--- src/rtl/ifetch_mux_1_pkg.sv ---
// Shared fetch-stage definitions for the MIPS datapath.
// Covers the word width, the reset PC and the PC-select encodings.
package ifetch_mux_1_pkg;

  localparam int          WORD_W   = 32;
  localparam logic [31:0] RESET_PC = 32'h0000_0000;

  typedef enum logic {
    SEL_SEQ      = 1'b0,
    SEL_REDIRECT = 1'b1
  } sel_e;

endpackage

--- src/rtl/ifetch_mux_1_mux2_w.sv ---
// Width-parameterised combinational 2:1 mux.
// Anything other than a clean 1 on sel (0, X, Z) falls back to a.
module mux2_w #(
  parameter int W = 32
) (
  input  logic [W-1:0] a,
  input  logic [W-1:0] b,
  input  logic         sel,
  output logic [W-1:0] y
);

  // if/else rather than ?: so an unknown select resolves to a, not an X-merge
  always_comb begin
    y = a;
    if (sel == 1'b1) begin
      y = b;
    end
  end

endmodule

--- src/rtl/ifetch_mux_1.sv ---
// Fetch-stage PC selector: sequential PC vs redirect target, with a
// zero-latency result for the PC path and a registered copy plus redirect flag.
module ifetch_mux_1
  import ifetch_mux_1_pkg::*;
#(
  parameter int               WIDTH       = WORD_W,
  parameter logic [WIDTH-1:0] RESET_VALUE = RESET_PC
) (
  input  logic             clk,
  input  logic             rst,
  input  logic [WIDTH-1:0] op0,
  input  logic [WIDTH-1:0] op1,
  input  logic             sel,
  input  logic             en,
  output logic [WIDTH-1:0] mux_out1,
  output logic [WIDTH-1:0] mux_q,
  output logic             sel_q
);

  logic is_redirect;

  mux2_w #(
    .W(WIDTH)
  ) u_mux (
    .a  (op0),
    .b  (op1),
    .sel(sel),
    .y  (mux_out1)
  );

  // Mirrors the mux decision so an unknown select records as sequential
  always_comb begin
    is_redirect = 1'b0;
    if (sel == SEL_REDIRECT) begin
      is_redirect = 1'b1;
    end
  end

  always_ff @(posedge clk or posedge rst) begin
    if (rst) begin
      mux_q <= RESET_VALUE;
      sel_q <= 1'b0;
    end else if (en) begin
      mux_q <= mux_out1;
      sel_q <= is_redirect;
    end
  end

endmodule

--- config.mk ---
export PLATFORM = asap7
export DESIGN_NAME = ifetch_mux_1
export DESIGN_NICKNAME = d
export VERILOG_FILES = /design/src/rtl/ifetch_mux_1_pkg.sv /design/src/rtl/ifetch_mux_1_mux2_w.sv /design/src/rtl/ifetch_mux_1.sv
export SDC_FILE = /design/constraint.sdc
export NUM_CORES = 1
export LEC_CHECK = 0
export BUFFER_PORTS_ARGS = -buffer_cell BUFx4_ASAP7_75t_R
export CAP_MARGIN = 25
export CORE_ASPECT_RATIO = 0.7
export CORE_MARGIN = 1
export CORE_UTILIZATION = 46
export CORNER = TC
export CTS_CLUSTER_SIZE = 30
export DETAILED_ROUTE_END_ITERATION = 6
export PLACE_DENSITY = 0.82
export SLEW_MARGIN = 0
export SYNTH_ARGS = -nofsm -noshare
export SYNTH_HDL_FRONTEND = slang
export SYNTH_HIERARCHICAL = 1
export SYNTH_MINIMUM_KEEP_SIZE = 0
export SYNTH_SLANG_ARGS = --single-unit
--- constraint.sdc ---
# times in ps, capacitances in fF
create_clock -name clk -period 160 [get_ports clk]
set_clock_uncertainty 20 [all_clocks]
set_input_delay 8 -clock clk [delete_from_list [all_inputs] [get_ports clk]]
set_output_delay 8 -clock clk [all_outputs]
set_load 3 [all_outputs]
### Yosys cells after proc, flatten, opt, wreduce, memory -nomap -nowiden

Index checks and enable logic that the tools add are counted.

| word-level totals | value |
|---|---|
| register bits after elaboration | 33 |
| bits of input ports | 68 |
| output and inout port bits | 65 |
| logic and storage cells | 4 |

| operators by class | value |
|---|---|
| multiplexer cells | 2 |

Operator list:

| operator | number |
|---|---|
| 2-to-1 mux 32 bit | 1 |
| 2-to-1 mux 1 bit | 1 |

### Depth between registers and ports, before layout

Gate-level depths: netlist of run 1.

| logic depth | value |
|---|---|
| depth after elaboration | 1 |
| depth in mapped cells | 6 |
| depth with buffers taken out | 5 |

### Cells and area by module

Netlist of run 1, hierarchy kept.

Modules (own cells, without submodules):

| module | instances | cells each | area an instance (sq um) | seq. area each (sq um) |
|---|---|---|---|---|
| ifetch_mux_1 | 1 | 174 | 22.555 | 12.510 |
| mux2_w | 1 | 71 | 6.969 | 0.000 |

### Least setup slack after synthesis of run 1

OpenSTA, ideal clock, no wires.

| timing path | value |
|---|---|
| kind | input-to-reg |
| start point | in sel |
| end point | reg mux_q[30] |
| library setup time | 18.9 ps |
| data arrival time | 115.5 ps |
| required time | 121.1 ps |
| setup slack | 5.5 ps |
| cell stages on the path | 6 |
| cell sequence | BUFx6f AND2x2 AO21x1 INVx1 NAND2x1 OA21x2 |

| between the ends | value |
|---|---|
| longest elaborated chain between the ends | 1 |

Ends and longest elaborated chain:

| element | RTL line | RTL |
|---|---|---|
| from (decl) | ifetch_mux_1.sv:13 | `input logic sel,` |
| 2-to-1 mux 32 bit | ifetch_mux_1_mux2_w.sv:15 | `if (sel == 1'b1) begin` |
| named net mux_out1[30] | ifetch_mux_1.sv:15 | `output logic [WIDTH-1:0] mux_out1,` |
| to (signal assigned) | ifetch_mux_1.sv:44 | `mux_q <= mux_out1;` |
| to (decl) | ifetch_mux_1.sv:16 | `output logic [WIDTH-1:0] mux_q,` |

The timed path passes the listed nets, and every way through them passes these cells.
A chain may end at the register's enable or synchronous reset.

### Worst setup path in the final report of run 1

| timing path | value |
|---|---|
| start point | reg mux_q[11] |
| end point | out mux_q[11] |

No word-level cell between the ends.

==> results of run 1 <==
-- final cells by class --
class                   instances  area share [%]
repair buffers                214            41.2
inverters                      68            6.17
clock buffers                   7            1.14
tie cells                      33            2.69
multi-input cells             130            22.9
flip-flops and latches         33            23.3
well taps                      48            2.61
-- cell usage after synthesis (all sizes together) --
library cell | n | area (um2)
AND2 | 32 | 2.80
AO21 | 32 | 3.24
BUF | 13 | 1.69
DFFASRHQN | 33 | 12.5
INV | 68 | 2.99
NAND2 | 33 | 2.89
OA21 | 33 | 3.37
TIEHI | 1 | 0.0437
-- cells by family after synthesis --
kind of cell,count (synthesis)
and+or+nand+nor,65
DFF,33
AOI/OAI and AO/OA,65
other,1
buffers and inverters,81
-- state kept, by name, summed over array words and instances, names as in the netlist --
name   count
mux_q     32
sel_q      1
-- per-layer routing --
metal  wire length (um)  GRT usage, %  vias to the layer above
M7                    0             0                        -
M6                    0             0                        0
M5                   59          4.38                        0
M4                  132          6.25                       77
M3                  395          19.2                      262
M2                  294          21.1                     1515
M1                    -             -                     1163
-- metrics by stage --
stage	cell area, um2	total power [mW]	utilization, %	TNS, ps
detailed placement	45.6	0.566	74.0	-868
global route	53.7	0.805	87.2	-837
global placement	45.6	0.563	74.0	-794
finish	53.7	0.783	87.2	-614
CTS	52.3	0.762	85.0	-564
floorplan	30.9	0.430	-	0
-- path summary, 6_finish.rpt --
kind                       slack, ps  cells past startpoint        end
max in group asynchronous         82                      5      sel_q
hold reg to reg                   53                      2  mux_q[23]
min in group asynchronous          7                      5   mux_q[8]
setup reg to reg                  -8                      4  mux_q[11]
setup / recovery                 -21                      2  mux_q[11]
hold / removal                     6                      6      sel_q
-- power breakdown --
part	total (mW)	switching, mW	internal, mW
Combinational	0.400	0.164	0.236
Sequential	0.247	0.0120	0.235
Clock	0.137	0.0778	0.0588
-- what timing repair did --
item	4_1_cts	5_1_grt
cloned	1	1
setup buffers	19	11
gates resized for setup	74	20
pin swaps	0	1
hold buffers	37	0
endpoints found under the hold margin	66	0
endpoints found under the setup margin	64	63
-- worst register-to-register path, delay by kind of cell (launching register included) --
family,cells,stage delay [ps]
flops,1,67
buf+inv,3,50
compound gates,1,19
==> impl_results.md, run 1 <==
- Most frequent cells in the layout: BUFx4 (98), INVx1 (45), BUFx2 (43)
- Yosys reg bits: 33
- Top delay family on crit path: flip-flops
- Status: finished with violations
- FMAX: between 5000 and 6000 MHz
- Clk pin slew, worst setup/hold paths: between 20 and 30 ps
- Core Footprint: roughly 62 um2
- Yosys warnings: 33
- Synth Instances: 245
- Die ar.: 101 um2
- Slew Limit Fails: 0
- Setup crit end kind: output pin
- Ant diodes: 0
- H-tree levels: 2
- Gr ovfl total: 0
- Post-layout min period: 181 ps
- Root buffer cell: BUFx2
- CP Launch Type: flip-flop
- Post-route DRC: 0
- CP required: approximately 130 ps
- Post-Syn Area: about 30 um2
- Combinational family with the most area after synthesis: compound AO/OA/AOI/OAI gates
- # fillers: 261
- Hold slack final: between 6 and 7 ps
- Iter 0 DRT Violations: 45
- DR vias/cell: 5.66
- Routed WL: 880 um
- CTS tree: done
- Row count: 24
- First drt pass iteration count: 3
- Slowest CP cell: DFFASRHQNx1
- Port Buf Inserts: 132
- Crit path launch: mux_q[11]
- Most common cell after layout, fill and taps aside: BUFx4
- Critical-path cell list: INVx2, BUFx6f
- Violated checks: setup timing
- Global-route wire length before repair: 1.33 mm
- FF+latch area: 12.5 um2
- DIE WIDTH: 11.6 um
- Largest net degree at the start of global routing: 25
- WL per Instance: 1.65 um
- Reg-to-Reg Start: mux_q[11]
- Io pins: between 100 and 150
- Share of layout cells above drive strength 1: around 70%
- Clk buf depth: 2
- Compound-cell area share of the yosys netlist: 22.4%
- Footprint of the multi-input gates: 12.3 um2
- Pwr Density: approximately 15000 nW/um2
- Setup-failing EPs final: 47
- Sequential element share of the synthesized area: 42.4%
- Worst-margin pin slew: just under 80 ps
- Hold Vio Cnt, Final: 0
- Average size of a mapped cell: 0.121 um2
- Post-synth cell types: 13
- Nets: 553
- CTS Buf Count: 5
- Final worst slack: -21.0 ps
- Worst skew pair latency: 50 ps
- Critical path arrival: around 150 ps
- Peak VDD IR: 4.96 mV
- CP max stage delay: between 60 and 70 ps
- RSZ-0062 raised after global routing: true
- Slew HR: about 76%
- Adder-Cell Fraction of Synth Area: 0%
- Leak: 46.8 nW
- Xor/xnor cell area share of the yosys netlist: 0%
- Num Clock Sinks: 33
- Non-filler instance count after layout: approximately 530
- Simple-gate share of the synthesized area: 19.3%
- Critical path buffers and inverters: 2
- RePlAce Congestion: 0.534
- Maxcap violations: 0
- DIE HEIGHT: just under 9 um
- Hold Crit Start: sel
- Crit path kind: reg -> out
- Placed Instances: 457
- Detail Placement HPWL: 619 um
- Initial core utilization: 47.9%
- GRT Util Overall: 10.3%
- ANT nets after route: 0
- Final cycle utilization of the critical path: 113%
- Crit Path Max Fanout: 2
- Vias: between 3000 and 4000
- Vias in the first global route: 2824
- P&R area growth vs syn: 81.8%
- Worst min-delay path class: in -> reg
- Place WS: -24.9 ps
(Power assumes the default switching activity.)
==> run 2, diff against run 1 <==
CORE_UTILIZATION = 50   (was 46)
PLACE_DENSITY = 0.88   (was 0.82)
clock period = 210 ps   (was 160 ps; I/O delays follow)
==> impl_results.md, run 2 (same netlist as run 1, synthesis figures left out) <==
- Port Buf Inserts: 132
- Vias in the first global route: approximately 2700
- Row count: 23
- Num Clock Sinks: 33
- Final cycle utilization of the critical path: a little over 90%
- Die ar.: between 90 and 100 um2
- Global-route wire length before repair: 1.23 mm
- RePlAce Congestion: 0.552
- Post-CTS setup buffers: 0
- Worst-margin pin slew: approximately 120 ps
- Share of layout cells above drive strength 1: slightly above 60%
- Slew HR: 63.9%
- Nets: a little over 500
- Setup crit end kind: output pin
- H-tree levels: 2
- Cts hold-fix bufs: 35
- Hold path depth: 4
- Pwr Density: 11000 nW/um2
- Clk pin slew, worst setup/hold paths: 30 ps
- Most flops, register: mux_q
- Leak: 38.8 nW
- GRT Util Overall: 10.4%
- RSZ-0062 raised after global routing: false
- CTS Buf Count: 5
- Most used cell, CP: BUFx4
- ANT nets after route: 0
- Largest net degree at the start of global routing: 34
- Maxcap violations: 0
- Ant diodes: 0
- DIE HEIGHT: 8.43 um
- Post-layout min period: 191 ps
- Area after DPL: 45.0 um2
- Slowest CP cell: BUFx4
- Clk buf depth: 2
- Most frequent cells in the layout: BUFx4 (132), INVx1 (67), BUFx2 (43)
- Critical path arrival: around 160 ps
- Critical-path cell list: BUFx4, BUFx6f, AND2x2, AO21x2, BUFx4
- DR vias/cell: 5.56
- Status: finished, final reports clean
- Initial core utilization: 52.1%
- Setup TNS: 0 ps
- Peak VDD IR: 5.68 mV
- CP required: around 180 ps
- Gr ovfl total: 0
- FMAX: between 5000 and 6000 MHz
- Core Footprint: between 50 and 60 um2
- CP max stage delay: 31 ps
- Final instance area: 48.1 um2
- Detail Placement HPWL: between 600 and 700 um
- DIE WIDTH: roughly 11 um
- P&R area growth vs syn: 62.9%
- WL per Instance: 1.57 um
- Hold Vio Cnt, Final: 0
- Root buffer cell: BUFx2
- First drt pass iteration count: 2
- Post-route DRC: 0
- Iter 0 DRT Violations: 83
- Routed WL: between 700 and 800 um
- Core Util, Final: 84.8%
- Setup-failing EPs final: 0
- Io pins: 133
- Power Total: roughly 530 uW
- Vias: 2736
- Slew Limit Fails: 0
- Number of flip-flops under the largest register name: 32
- Worst skew pair latency: around 50 ps
- R2r worst-path depth: 2
- Top Registers: mux_q (32), sel_q (1)
- Worst min-delay path class: in -> reg
- Hold slack final: ~1.7 ps
- Crit Path Max Fanout: 22
- CP Launch Type: primary input
- CTS tree: done
- Most common cell after layout, fill and taps aside: BUFx4
- Crit path kind: in -> out
- Post_cts resized: 0
-- run 2: final timing paths --
kind | to | from | slack, ps
setup reg to reg | mux_q[1] | mux_q[1] | 74
hold reg to reg | mux_q[13] | mux_q[13] | 50
setup / recovery | mux_out1[31] | sel | 19
min in group asynchronous | mux_q[12] | rst | 8
hold / removal | mux_q[30] | en | 2
max in group asynchronous | mux_q[0] | rst | 122
-- run 2: report_power, final --
| part | leakage [nW] | internal [mW] | switching, mW | total (mW) |
|---|---|---|---|---|
| logic | 32.1 | 0.139 | 0.111 | 0.250 |
| registers | 6.08 | 0.179 | 0.00582 | 0.185 |
| clock network | 0.546 | 0.0381 | 0.0588 | 0.0969 |
-- run 2: layout make-up --
class	instances	area (um2)
Multi-Input combinational cell	130	12.3
Sequential cell	33	12.5
Timing Repair Buffer	174	16.9
Inverter	68	2.99
Clock buffer	8	0.583
Fill cell	258	8.59
Tap cell	46	1.34
Tie cell	33	1.44
-- run 2: metrics by stage --
| step | std cells | worst slack [ps] |
|---|---|---|
| after floorplan | 277 | 53.0 |
| after global placement | 449 | 15.5 |
| after detailed placement | 449 | 11.9 |
| after CTS | 492 | 20.4 |
| after global routing | 492 | 13.3 |
| final | 492 | 19.5 |
-- run 2: critical path, delay by kind of cell --
kind | cells | cell delay (ps)
and+or+nand+nor | 1 | 25
buffers and inverters | 3 | 91
AOI/OAI and AO/OA | 1 | 26
-- run 2: routing by layer --
| layer | track usage (%) | wire [um] | vias to the layer above |
|---|---|---|---|
| M1 | - | - | 1084 |
| M2 | 21.4 | 263 | 1360 |
| M3 | 19.5 | 337 | 221 |
| M4 | 6.29 | 119 | 69 |
| M5 | 4.19 | 52 | 2 |
| M6 | 0 | 0 | 0 |
| M7 | 0 | 0 | - |
==> run 3, diff against run 2 <==
CORE_ASPECT_RATIO = 1.25   (was 0.7)
GPL_TIMING_DRIVEN = 0   (was default)
PLACE_DENSITY = default   (was 0.88)
PLACE_DENSITY_LB_ADDON = 0.05   (was default)
==> impl_results.md, run 3 (same netlist as run 1, synthesis figures left out) <==
- Status: finished, final reports clean
- Num Clock Sinks: 33
- RSZ-0062 raised after global routing: false
- Post-layout min period: between 150 and 200 ps
- Top Registers: mux_q (32), sel_q (1)
- Crit path launch: sel
- Most used cell, CP: BUFx4
- RePlAce Congestion: 0.550
- Reg2reg end: mux_q[3]
- Largest net degree at the start of global routing: 34
- Critical-path cell list: BUFx2, BUFx4, BUFx6f, AND2x2, AO21x2, BUFx4
- R2r worst-path depth: 2
- Setup crit end kind: output pin
- ANT nets after route: 0
- Crit path kind: in -> out
- Peak VDD IR: 2.84 mV
- M2 Wirelength: 239 um
- Vias: 2844
- Port Buf Inserts: 131
- Routed wl M4: 101 um
- Hold path depth: 6
- Post-route DRC: 0
- P&R area growth vs syn: 69.0%
- CP Launch Type: primary input
- Leak: around 40 nW
- Most flops, register: mux_q
- Slew Limit Fails: 0
- Nets: 527
- Reg-to-Reg Start: mux_q[3]
- Slew HR: 12.6%
- DR vias/cell: around 5.4
- Routed WL: approximately 800 um
- CP max stage delay: 32 ps
- R2r setup slk: about 76 ps
- DIE WIDTH: 8.87 um
- Most frequent cells in the layout: BUFx4 (131), INVx1 (67), BUFx2 (54)
- Final cycle utilization of the critical path: 91.5%
- Crit. path cell count: 6
- Detail Placement HPWL: 608 um
- M3 wire length: about 380 um
- Global-route wire length before repair: around 1.3 mm
- Slowest CP cell: BUFx4
- Row count: 31
- Number of flip-flops under the largest register name: 32
- Vias in the first global route: approximately 2900
- # fillers: 260
- Hold Crit Start: op1[28]
- FMAX: 5210 MHz
- Place WS: 17.4 ps
- Setup-failing EPs final: 0
- Most common cell after layout, fill and taps aside: BUFx4
- Die ar.: 94.0 um2
- Root buffer cell: BUFx2
- Maxcap violations: 0
- CTS Buf Count: 5
- Ant diodes: 0
- CTS tree: done
- Critical path arrival: 162 ps
- Setup TNS: 0 ps
- Cts hold-fix bufs: 42
- Worst-margin pin slew: 280 ps
- Core Footprint: around 57 um2
- Share of layout cells above drive strength 1: 63.5%
- Hold Vio Cnt, Final: 0
- Critical path buffers and inverters: 4
- WL per Instance: 1.52 um
- Clk buf depth: 2
- Iter 0 DRT Violations: 23
- Final worst slack: 17.9 ps
- Endpoint with the worst hold slack: mux_q[28]
- Clk pin slew, worst setup/hold paths: 30 ps
- Io pins: 133
- GRT Util Overall: between 10% and 20%
- Post_cts resized: 0
- Initial core utilization: about 52%
- First drt pass iteration count: 3
- Pwr Density: 10800 nW/um2
- Gr ovfl total: 0
- H-tree levels: 2
- Crit Path Max Fanout: 10
- Worst skew pair latency: 50 ps
- DIE HEIGHT: roughly 11 um
- Post-CTS setup buffers: 0
- Worst min-delay path class: in -> reg
- CP required: 180 ps
- Top delay family on crit path: buffers and inverters
-- run 3: power breakdown --
part | switching, mW | total, mW | internal (mW)
clock | 0.0598 | 0.0979 | 0.0381
combinational | 0.112 | 0.257 | 0.145
sequential | 0.00577 | 0.185 | 0.179
total | 0.178 | 0.539 | 0.362
-- run 3: worst min-delay path: stages --
cell	delay, ps
BUFx4	21
AND2x2	18
AO21x2	20
INVx1	8
NAND2x1	7
OA21x2	15
-- run 3: per-stage QoR --
step	power, mW	hold WS (ps)	cells	cell area (um2)	util (%)
after global routing	0.556	9.11	522	49.9	87.6
after global placement	0.429	24.7	470	46.1	81.0
final	0.539	10.7	522	49.9	87.6
after CTS	0.540	0.150	520	49.7	87.4
after detailed placement	0.432	24.8	470	46.1	81.0
after floorplan	0.327	6.20	277	30.9	-
-- run 3: layer usage --
metal / up-vias / part of all wire (%) / GRT usage (%)
M3: 214 / 48 / 22.4
M5: 2 / 8.7 / 5.84
M2: 1439 / 30 / 18.4
M1: 1112 / - / -
M7: - / 0 / 0
M6: 0 / 0 / 0
M4: 77 / 13 / 5.40
-- run 3: how the worst max path moves through the flow --
stage	slack (ps)	to
finish	18	mux_out1[22]
CTS	19	mux_out1[16]
global route	13	mux_q[3]
floorplan	53	mux_q[30]
detailed placement	17	mux_q[18]
global placement	18	mux_q[16]
-- run 3: final cells by class --
type,instances,area (um2),share of cell area [%]
Timing Repair Buffer,175,16.6,33.2
Sequential cell,33,12.5,25.1
Multi-Input combinational cell,130,12.3,24.6
Tie cell,33,1.44,2.89
Clock buffer,8,0.583,1.17
Inverter,68,2.99,5.99
Tap cell,62,1.81,3.62
Buffer,13,1.69,3.39
